### src/rtl/pipe_pkg.sv
// Types shared by the execute/memory pipeline stages: the EX->MEM payload,
// the skid-buffer occupancy encoding, and the hard-wired zero register.
package pipe_pkg;

    localparam int PIPE_DW  = 32;
    localparam int PIPE_AW  = 5;
    localparam int PIPE_PCW = 32;

    localparam logic [PIPE_AW-1:0] REG_ZERO = '0;

    typedef struct packed {
        logic [PIPE_PCW-1:0] pc;
        logic [PIPE_DW-1:0]  alu_data;
        logic [PIPE_DW-1:0]  st_data;
        logic [PIPE_AW-1:0]  rd_addr;
        logic                rd_wren;
        logic                mem_rden;
        logic                mem_wren;
        logic [2:0]          funct3;
    } ex_mem_t;

    typedef enum logic [1:0] {
        EMPTY = 2'd0,
        ONE   = 2'd1,
        TWO   = 2'd2
    } occ_t;

endpackage

### src/rtl/ex_mem_skid.sv
// EX->MEM stage with a two-entry skid buffer, registered ready and youngest-result forwarding.
// Optional macro EX_MEM_PERF_CNT_EN adds saturating stall/bubble counters.
module ex_mem_skid
    import pipe_pkg::*;
#(
    parameter int DW  = PIPE_DW,
    parameter int AW  = PIPE_AW,
    parameter int PCW = PIPE_PCW
) (
    input  logic           i_clk,
    input  logic           i_reset,
    input  logic           i_flush,
    input  logic           i_ex_valid,
    output logic           o_ex_ready,
    input  logic [PCW-1:0] i_ex_pc,
    input  logic [DW-1:0]  i_ex_alu_data,
    input  logic [DW-1:0]  i_ex_st_data,
    input  logic [AW-1:0]  i_ex_rd_addr,
    input  logic           i_ex_rd_wren,
    input  logic           i_ex_mem_rden,
    input  logic           i_ex_mem_wren,
    input  logic [2:0]     i_ex_funct3,
    output logic           o_mem_valid,
    input  logic           i_mem_ready,
    output logic [PCW-1:0] o_mem_pc,
    output logic [DW-1:0]  o_mem_alu_data,
    output logic [DW-1:0]  o_mem_st_data,
    output logic [AW-1:0]  o_mem_rd_addr,
    output logic           o_mem_rd_wren,
    output logic           o_mem_mem_rden,
    output logic           o_mem_mem_wren,
    output logic [2:0]     o_mem_funct3,
    output logic           o_fwd_valid,
    output logic [AW-1:0]  o_fwd_rd_addr,
    output logic [DW-1:0]  o_fwd_data,
    output logic           o_fwd_is_load
`ifdef EX_MEM_PERF_CNT_EN
    ,
    output logic [31:0]    o_stall_cnt,
    output logic [31:0]    o_bubble_cnt
`endif
);

    occ_t    occ_reg, occ_next;
    ex_mem_t head_reg, head_next;
    ex_mem_t tail_reg, tail_next;
    ex_mem_t in_entry;
    ex_mem_t youngest;
    logic    ex_ready_reg;
    logic    accept;
    logic    pop;
    logic    has_entry;

    assign in_entry = '{
        pc:       i_ex_pc,
        alu_data: i_ex_alu_data,
        st_data:  i_ex_st_data,
        rd_addr:  i_ex_rd_addr,
        rd_wren:  i_ex_rd_wren,
        mem_rden: i_ex_mem_rden,
        mem_wren: i_ex_mem_wren,
        funct3:   i_ex_funct3
    };

    assign has_entry = (occ_reg != EMPTY);
    assign accept    = i_ex_valid & ex_ready_reg;
    assign pop       = has_entry & i_mem_ready;

    // Flush only drops occupancy; stale payload is left in place and is masked by o_mem_valid.
    always_comb begin
        occ_next  = occ_reg;
        head_next = head_reg;
        tail_next = tail_reg;
        if (i_flush) begin
            occ_next = EMPTY;
        end else begin
            case (occ_reg)
                EMPTY: begin
                    if (accept) begin
                        occ_next  = ONE;
                        head_next = in_entry;
                    end
                end
                ONE: begin
                    if (accept && !pop) begin
                        occ_next  = TWO;
                        tail_next = in_entry;
                    end else if (accept && pop) begin
                        head_next = in_entry;
                    end else if (pop) begin
                        occ_next = EMPTY;
                    end
                end
                TWO: begin
                    if (pop) begin
                        occ_next  = ONE;
                        head_next = tail_reg;
                    end
                end
                default: occ_next = EMPTY;
            endcase
        end
    end

    always_ff @(posedge i_clk or negedge i_reset) begin
        if (!i_reset) begin
            occ_reg      <= EMPTY;
            head_reg     <= '0;
            tail_reg     <= '0;
            ex_ready_reg <= 1'b1;
        end else begin
            occ_reg      <= occ_next;
            head_reg     <= head_next;
            tail_reg     <= tail_next;
            ex_ready_reg <= (occ_next != TWO);
        end
    end

    assign o_ex_ready     = ex_ready_reg;
    assign o_mem_valid    = has_entry;
    assign o_mem_pc       = head_reg.pc;
    assign o_mem_alu_data = head_reg.alu_data;
    assign o_mem_st_data  = head_reg.st_data;
    assign o_mem_rd_addr  = head_reg.rd_addr;
    assign o_mem_rd_wren  = head_reg.rd_wren;
    assign o_mem_mem_rden = head_reg.mem_rden;
    assign o_mem_mem_wren = head_reg.mem_wren;
    assign o_mem_funct3   = head_reg.funct3;

    // The youngest in-flight result is what execute would otherwise read stale from the RF.
    assign youngest      = (occ_reg == TWO) ? tail_reg : head_reg;
    assign o_fwd_valid   = has_entry & youngest.rd_wren & (youngest.rd_addr != REG_ZERO);
    assign o_fwd_rd_addr = has_entry ? youngest.rd_addr : '0;
    assign o_fwd_data    = has_entry ? youngest.alu_data : '0;
    assign o_fwd_is_load = o_fwd_valid & youngest.mem_rden;

`ifdef EX_MEM_PERF_CNT_EN
    logic [31:0] stall_cnt_reg;
    logic [31:0] bubble_cnt_reg;

    always_ff @(posedge i_clk or negedge i_reset) begin
        if (!i_reset) begin
            stall_cnt_reg  <= '0;
            bubble_cnt_reg <= '0;
        end else begin
            if (i_ex_valid && !ex_ready_reg && (stall_cnt_reg != '1)) begin
                stall_cnt_reg <= stall_cnt_reg + 32'd1;
            end
            if (!has_entry && (bubble_cnt_reg != '1)) begin
                bubble_cnt_reg <= bubble_cnt_reg + 32'd1;
            end
        end
    end

    assign o_stall_cnt  = stall_cnt_reg;
    assign o_bubble_cnt = bubble_cnt_reg;
`endif

endmodule

### config.mk
export PLATFORM = ihp-sg13g2
export DESIGN_NAME = ex_mem_skid
export DESIGN_NICKNAME = d
export VERILOG_FILES = /design/src/rtl/pipe_pkg.sv /design/src/rtl/ex_mem_skid.sv
export SDC_FILE = /design/constraint.sdc
export NUM_CORES = 1
export LEC_CHECK = 0
export BUFFER_PORTS_ARGS = -buffer_cell sg13g2_buf_2
export CAP_MARGIN = 20
export CORE_MARGIN = 17
export CORE_UTILIZATION = 54
export DETAILED_ROUTE_END_ITERATION = 7
export PLACE_DENSITY = 0.89
export SLEW_MARGIN = 20
export SYNTH_ARGS = -nofsm -noshare
export SYNTH_HDL_FRONTEND = slang
export SYNTH_SLANG_ARGS = --single-unit
### constraint.sdc
create_clock -name i_clk -period 1.4 [get_ports i_clk]
set_clock_uncertainty 0.05 [all_clocks]
set_input_delay 0.28 -clock i_clk [delete_from_list [all_inputs] [get_ports i_clk]]
set_output_delay 0.28 -clock i_clk [all_outputs]
set_load 0.01 [all_outputs]
==> impl_metrics.toml, run 1 <==
[detailed_routing]
wl_mm = 36.0
vias_per_cell = 6.12
dr_total_vias = 6553
routed.top_layer = "Metal4"
metal2_length_mm = 19.1
route.metal4.wl_um = 762
first_pass_iters = 4
drt_iter0_drc = 295
antenna_left = 0
route.detailed.drc = 0
route.metal3.wl_mm = 16.2
wl_per_cell_um = 33.7

[synth]
yosys.area.top_type_share_pct = 59.1
synth_common_cells = "mux2_1, dfrbpq_1, inv_1"
syn_area_um2 = 18000
syn_inst = 690
avgSynthCellArea_um2 = 26.1
ys_seq_elements = 217
synth-main-ff-cell = "dfrbpq_1"
yosysTopAreaCell = "dfrbpq_1"
ys_warn_count = 1
ys_seq_area_share_pct = 59.1
syn_nets = 802
synth_most_common_cell = "mux2_1"
ys_types = 21
ys_top_cells_by_area = "dfrbpq_1, mux2_1, a22oi_1, inv_1, buf_16"

[global_route]
grtUsageTotal_pct = 9.88
overflow = 0
grt_antenna_before_repair = 0
grt_pass1_vias = 7224
grt_pass1_wl_mm = 54.1
grt_max_degree = 9

[die]
core_um2 = 32300
die_w_um = 216
core.rowCount = 47
die_h_um = 216
taps = 0
die_area_um2 = 46900
start_util_pct = 55.6
ios = 260

[worst_setup_path]
cp-start-kind = "register"
crit_required_ps = 1070
worstPathMaxFanout = 7
worstSetupPathType = "register to output port"
crit_arrival_ps = 1080
endpoint_kind = "output port"

[clock_tree]
cts_sinks = 217
cts_buffers = 33
tritoncts = "built"
ctsHoldBuffers = 0
clockBufferDepth = 3
cts.clk_slew.worst_paths_ps = 30
h-tree-depth = 2
clk_latency_ps = 300
cts_root_buf = "buf_8"

[status]
status = "complete, but fails checks"
violations = "setup timing"

[layout]
drive_gt1_share_pct = 35.1
fin_util_pct = 70.5
seqCellArea_um2 = 10600
multi_input_area_um2 = 6500
syn2layout_area_growth_pct = 26.7
fillers = 1254
nets = 1182
n_antenna_cell = 0
largest_reg_flops = 107
fin_area_um2 = 22800

[sta]
finalMaxSlewViolations = 0
clock.fmax_ghz = 0.707
drv_fanout = 0
hold_viol_final = 0
post-route-period-util_pct = 101
setup_viol = 2
rsz0062_at_grt = "yes"
finalCriticalPeriod_ps = 1410
slew-limit-headroom_pct = 90.4
timing_worst_slew_pin_value_ps = 241
finalWorstSetupSlack_ps = -13.8

[power]
p_per_area_nw_per_um2 = 822
power_mw = 18.7
cellLeakagePower_nw = 826
ir_drop_v = 0.0172

[place]
gp_congestion = 0.574
hpwl_mm = 27.9
io_buffers = 259
place_area_um2 = 21100

[min_path]
hp-class = "primary input to register"

[run]
maxCapViolations = 0
==> stage by stage <==
step                      setup slack (ps)  std cells  hold WS [ps]  setup TNS, ps
after floorplan                        225        690           213              0
after global placement                80.6       1025           224              0
after detailed placement              42.9       1026           226              0
after CTS                            -24.7       1064          63.5           -144
after global routing                 -76.9       1070          54.1          -1720
final                                -13.8       1070          85.0          -21.4
==> worst max-delay path: stages (launching register included) <==
cell      delay, ps
dfrbpq_2        180
nor2b_2         130
buf_8           110
buf_1           130
a22oi_1         100
inv_1            50
buf_2            80
==> report_power, final <==
group	internal, mW	switching [mW]
Clock	3.26	1.73
Sequential	10.5	0.696
Combinational	1.59	1.00
==> what timing repair did <==
item,4_1_cts,5_1_grt
resized for setup,20,10
pin swaps,5,13
setup buffers,3,6
setup endpoints to repair,39,39
==> cell type report <==
| cell class | instances | share of cell area, % |
|---|---|---|
| flip-flops and latches | 217 | 46.7 |
| multi-input cells | 386 | 28.5 |
| inverters | 41 | 0.979 |
| repair buffers | 391 | 17.5 |
| clock inverters | 1 | 0.0239 |
| clock buffers | 34 | 6.29 |
==> kinds of logic (layout without fill, tap and decap cells) <==
kind of cell | after synthesis | count (layout) | share of synthesized area [%]
flops | 217 | 217 | 59.1
compound gates | 45 | 45 | 2.69
simple gates | 22 | 22 | 1.14
mux | 319 | 319 | 32.2
buf+inv | 87 | 467 | 4.87
==> metal layers <==
| layer | global-route usage [%] | up-vias |
|---|---|---|
| Metal1 | - | 3405 |
| Metal2 | 24.2 | 3037 |
| Metal3 | 16.0 | 111 |
| Metal4 | 0.289 | 0 |
| Metal5 | 0 | - |
==> cells in the final DEF, fill, tap and decap left out <==
cell / n
a21oi_1: 1
a21oi_2: 1
a22oi_1: 39
buf_1: 60
buf_16: 31
buf_2: 287
buf_4: 14
buf_8: 33
dfrbpq_1: 212
dfrbpq_2: 5
inv_1: 42
mux2_1: 319
nand2_1: 5
nand2_2: 1
nand2b_1: 5
nand3_1: 1
nand3b_1: 2
nand4_1: 1
nor2_1: 2
nor2b_2: 3
nor4_1: 1
nor4_2: 1
o21ai_1: 4
==> worst paths after layout <==
| kind | startpoint | to | slack, ps | cells after the start |
|---|---|---|---|---|
| min in group asynchronous | i_reset | tail_reg[48] | 330 | 2 |
| max | occ_reg[1] | o_fwd_data[24] | -10 | 6 |
| max reg2reg | occ_reg[1] | o_mem_alu_data[23] | 70 | 8 |
| max in group asynchronous | i_reset | o_mem_alu_data[13] | 480 | 5 |
| min reg2reg | tail_reg[5] | tail_reg[5] | 240 | 2 |
| min | i_flush | occ_reg[0] | 80 | 2 |
(Power assumes the default switching activity.)
==> inputs of run 2 (changes only) <==
--- a/config.mk
+++ b/config.mk
@@ -8,5 +8,4 @@
 export BUFFER_PORTS_ARGS = -buffer_cell sg13g2_buf_2
 export CAP_MARGIN = 20
-export CORE_MARGIN = 17
 export CORE_UTILIZATION = 54
 export DETAILED_ROUTE_END_ITERATION = 7
==> constraint.sdc (replaced) <==
create_clock -name i_clk -period 1.4 [get_ports i_clk]
set_clock_uncertainty 0.05 [all_clocks]
set_input_delay 0 -clock i_clk [delete_from_list [all_inputs] [get_ports i_clk]]
set_output_delay 0 -clock i_clk [all_outputs]
set_load 0.01 [all_outputs]
==> run 2 against run 1 <==
Combinational power increased by 7%. Via count increased by 13%. The run now ends clean. Final area increased by 5.6%. Critical path depth unchanged.
==> impl_metrics.toml, run 2 (same netlist as run 1, synthesis figures left out) <==
[detailed_routing]
dr_total_vias = 7403
antenna_left = 0
route.metal4.wl_mm = 2.10
first_pass_iters = 5
metal2_length_mm = 23.0
routed.top_layer = "Metal4"
route.detailed.drc = 0
wl_per_cell_um = 36.2
wl_mm = 42.2
vias_per_cell = 6.35
route.metal3.wl_mm = 17.1
drt_iter0_drc = 472

[sta]
setup_viol = 0
drv_fanout = 0
timing_worst_slew_pin_value_ps = 270
hold_viol_final = 0
slew-limit-headroom_pct = 89.2
finalMaxSlewViolations = 0
clock.fmax_ghz = 0.754
post-route-period-util_pct = 94.7
finalCriticalPeriod_ps = 1330

[clock_tree]
h-tree-depth = 2
clockBufferDepth = 3
cts_sinks = 217
cts_buffers = 33
cts.clk_slew.worst_paths_ps = 30
tritoncts = "built"
cts_root_buf = "buf_8"
clk_latency_ps = 300

[worst_setup_path]
crit_top_cell = "buf_4"
cp_slowest_cell = "dfrbpq_1"
crit_required_ps = 1520
crit_family = "buffers and inverters"
reg2reg_depth = 6
path_buf_inv = 2
cp_cell_sequence = "nand3b_1, nand2b_1, a21oi_2, buf_4, buf_4, mux2_1"
endpoint_kind = "register"
crit_arrival_ps = 1450
r2r_end = "o_mem_st_data[15]"
critPathMaxStageDelay_ps = 190
r2r_slack_ps = 70
r2r_start = "o_ex_ready"
worstPathMaxFanout = 8
worstSetupPathType = "register to register"
cp-start-kind = "register"

[global_route]
overflow = 0
grt_max_degree = 9
grt_antenna_before_repair = 0
grt_pass1_wl_mm = 61.8
grt_pass1_vias = 7794
grtUsageTotal_pct = 11.4

[place]
io_buffers = 259
hpwl_mm = 28.8
place_area_um2 = 20700
gp_congestion = 0.589

[die]
start_util_pct = 55.6
core_um2 = 32300
taps = 0
core.rowCount = 47
die_area_um2 = 47300
die_h_um = 217
die_w_um = 217
ios = 260

[layout]
drive_gt1_share_pct = 29.7
fin_area_um2 = 24100
final_cell_mix = "mux2_1, buf_2, dfrbpq_1, dlygate4sd3_1, buf_1"
nets = 1278
final_common_cell = "mux2_1"
largest_reg_flops = 107
syn2layout_area_growth_pct = 33.8
n_antenna_cell = 0

[power]
power_mw = 19.0
cellLeakagePower_nw = 772
ir_drop_v = 0.00894
p_per_area_nw_per_um2 = 790

[min_path]
hp-class = "primary input to async pin"

[status]
status = "complete, no violations"

[run]
maxCapViolations = 0
[run 2: cell types whose count changed in the layout (fill, tap and decap cells not counted), moves of 2 or more]
cell / delta
buf_16: -2
buf_2: -4
dfrbpq_1: +4
buf_8: -21
dlygate4sd3_1: +110
dfrbpq_2: -4
buf_4: +4
buf_1: +9
[run 2: report_power, final]
part	switching, mW	internal, mW
registers	0.755	10.5
clock network	1.77	3.26
logic	1.10	1.69
total	3.62	15.4
[run 2: timing repair]
item,in CTS,in global routing
setup buffers,0,1
pin swaps,0,3
endpoints found under the hold margin,217,0
hold buffers,110,0
endpoints found under the setup margin,27,78
gates resized for setup,10,23
[run 2: worst max path at each step]
stage,startpoint,depth (start not counted),slack [ps],to
after detailed placement,o_ex_ready,6,80,o_mem_pc[17]
after CTS,occ_reg[1],7,8,o_fwd_data[14]
after floorplan,occ_reg[1],8,280,o_mem_alu_data[0]
after global routing,occ_reg[1],6,-7,o_mem_st_data[15]
after global placement,occ_reg[1],6,140,o_mem_pc[17]
final,o_ex_ready,6,70,o_mem_st_data[15]
[run 2: layer usage]
metal | vias to the layer above | global-route usage, %
Metal2 | 3532 | 30.0
Metal1 | 3598 | -
Metal5 | - | 0
Metal3 | 273 | 16.5
Metal4 | 0 | 0.679
[run 2: worst reg2reg max path, stage by stage (launching register included)]
cell	delay [ps]
dfrbpq_1	190
nand3b_1	140
nand2b_1	140
a21oi_2	140
buf_4	180
buf_4	160
mux2_1	190
[run 2: layout make-up]
type,instances,area [um2]
Fill cell,1170,8260
Clock buffer,34,1430
Sequential cell,217,10600
Multi-Input combinational cell,386,6480
Inverter,41,223
Clock inverter,1,5.44
Timing Repair Buffer,487,5290
[run 2: stage by stage]
| stage | setup slack [ps] | hold WS [ps] | util, % | std cells | TNS (ps) |
|---|---|---|---|---|---|
| finish | 74.4 | 92.5 | 74.5 | 1166 | 0 |
| global placement | 140 | 92.3 | 64.0 | 1020 | 0 |
| detailed placement | 79.0 | 93.3 | 64.0 | 1020 | 0 |
| floorplan | 278 | 2.72 | - | 690 | 0 |
| CTS | 8.29 | 71.7 | 74.1 | 1165 | 0 |
| global route | -6.74 | 87.2 | 74.5 | 1166 | -6.74 |
==> inputs of run 3 (changes only) <==
Settings changed: CORE_UTILIZATION 54 to 50, PLACE_DENSITY 0.89 to 0.84.
==> run 3 against run 2 <==
Sequential share of layout area down 0.053 points. Non-clock buffer count up 2. Core utilization down 5.7 points. Flip-flop and latch count unchanged. Clock power down 1%. Total power down 0.69%. Worst setup slack worse by 9.0 ps. Combinational power down 1%.
==> impl_metrics.toml, run 3 (same netlist as run 1, synthesis figures left out) <==
[status]
status = "complete, no violations"

[place]
dp_cells = 1023
hpwl_mm = 28.6
gp_congestion = 0.566
io_buffers = 259
pre_cts_ws_ps = 24.6

[clock_tree]
clockBufferDepth = 3
cts_sinks = 217
cts_root_buf = "buf_8"
tritoncts = "built"
clk_latency_ps = 300
h-tree-depth = 2
cts_buffers = 33
cts.clk_slew.worst_paths_ps = 30
postCtsSetupBuffers = 0

[sta]
post-route-period-util_pct = 95.3
finalMaxSlewViolations = 0
finalWorstSetupSlack_ps = 65.4
tns_ps = 0
slew-limit-headroom_pct = 89.9
hold_viol_final = 0
finalCriticalPeriod_ps = 1330
timing_worst_slew_pin_value_ps = 253
drv_fanout = 0
clock.fmax_ghz = 0.749
setup_viol = 0
rsz0062_at_grt = "yes"

[die]
core.rowCount = 49
die_area_um2 = 50500
taps = 0
ios = 260
die_w_um = 225
die_h_um = 225
start_util_pct = 51.3
core_um2 = 35000

[global_route]
grt_pass1_wl_mm = 59.7
grt_antenna_before_repair = 0
grt_max_degree = 9
grtUsageTotal_pct = 10.2
overflow = 0
grtUsagemetal4_pct = 0.338
grt_pass1_vias = 7701
gr-usage-metal3_pct = 15.9
use_metal2_pct = 25.6
busiest_layer = "Metal2"

[worst_setup_path]
crit_family = "buffers and inverters"
worstPathMaxFanout = 8
r2r_start = "occ_reg[0]"
worstSetupPathType = "register to output port"
cp-startpoint = "occ_reg[1]"
cp-start-kind = "register"
path_buf_inv = 5
endpoint_kind = "output port"
critPathMaxStageDelay_ps = 200
crit_required_ps = 1350
cp_slowest_cell = "dfrbpq_1"
crit_arrival_ps = 1280
cp_cell_sequence = "nor2b_2, buf_4, buf_2, buf_4, a22oi_1, inv_1, buf_2"

[layout]
nets = 1280
fillers = 1380
final_common_cell = "mux2_1"
final_cell_mix = "mux2_1, buf_2, dfrbpq_1, dlygate4sd3_1, buf_1"
syn2layout_area_growth_pct = 34.0
final_cells = 1168
largest_reg_flops = 107
n_antenna_cell = 0
drive_gt1_share_pct = 29.7

[min_path]
hp-class = "primary input to async pin"

[detailed_routing]
first_pass_iters = 4
route.detailed.drc = 0
drt_iter0_drc = 283
wl_mm = 39.8
antenna_left = 0
wl_per_cell_um = 34.1
vias_per_cell = 6.00
dr_total_vias = 7008

[run]
maxCapViolations = 0

[power]
ir_drop_v = 0.0163
cellLeakagePower_nw = 935
power_mw = 18.9
p_per_area_nw_per_um2 = 784
run 3: cell types whose count changed in the layout (fill, tap and decap cells not counted), sizes merged:
cell  change
buf       +2
run 3: final timing paths:
path	to	slack, ps	cells past startpoint
max in group asynchronous	tail_reg[15]	810	4
min reg2reg	tail_reg[5]	240	2
max	o_fwd_data[8]	70	7
max reg2reg	o_mem_st_data[29]	80	6
min	o_mem_alu_data[0]	90	2
min in group i_clk	tail_reg[0]	180	5
run 3: power by group:
part           total (mW)  switching, mW  internal (mW)
clock                4.97           1.72           3.25
sequential           11.2          0.714           10.5
combinational        2.75           1.06           1.69
run 3: final cells by class:
class                   count  area, um2  share of cell area, %
inverters                  41        223                  0.926
clock buffers              34       1430                   5.95
repair buffers            489       5320                   22.1
clock inverters             1       5.44                 0.0226
multi-input cells         386       6480                   26.9
flip-flops and latches    217      10600                   44.1
run 3: metrics by stage:
stage	cell area, um2	hold slack [ps]	utilization [%]
detailed placement	20800	94.8	59.4
global placement	20800	99.1	59.4
floorplan	18000	2.72	-
CTS	24100	68.0	68.7
global route	24100	70.1	68.8
finish	24100	85.8	68.8
run 3: layer usage:
layer   wire length (um)  vias up
Metal3             17300      130
Metal4               992        0
Metal1                 -     3612
Metal5                 0        -
Metal2             21600     3266
run 3: worst reg2reg max path: cells and delay by family, from the launching register on:
family / cells / stage delay, ps
AO/OA/AOI/OAI: 2 / 310
AND/OR/NAND/NOR: 1 / 140
flip-flops: 1 / 220
buffers and inverters: 2 / 300
multiplexers: 1 / 190
run 3: repair_timing:
action / CTS / global route
setup endpoints to repair: 13 / 119
endpoints found under the hold margin: 217 / 0
pin swaps: 0 / 1
hold buffers: 110 / 0
resized for setup: 6 / 12
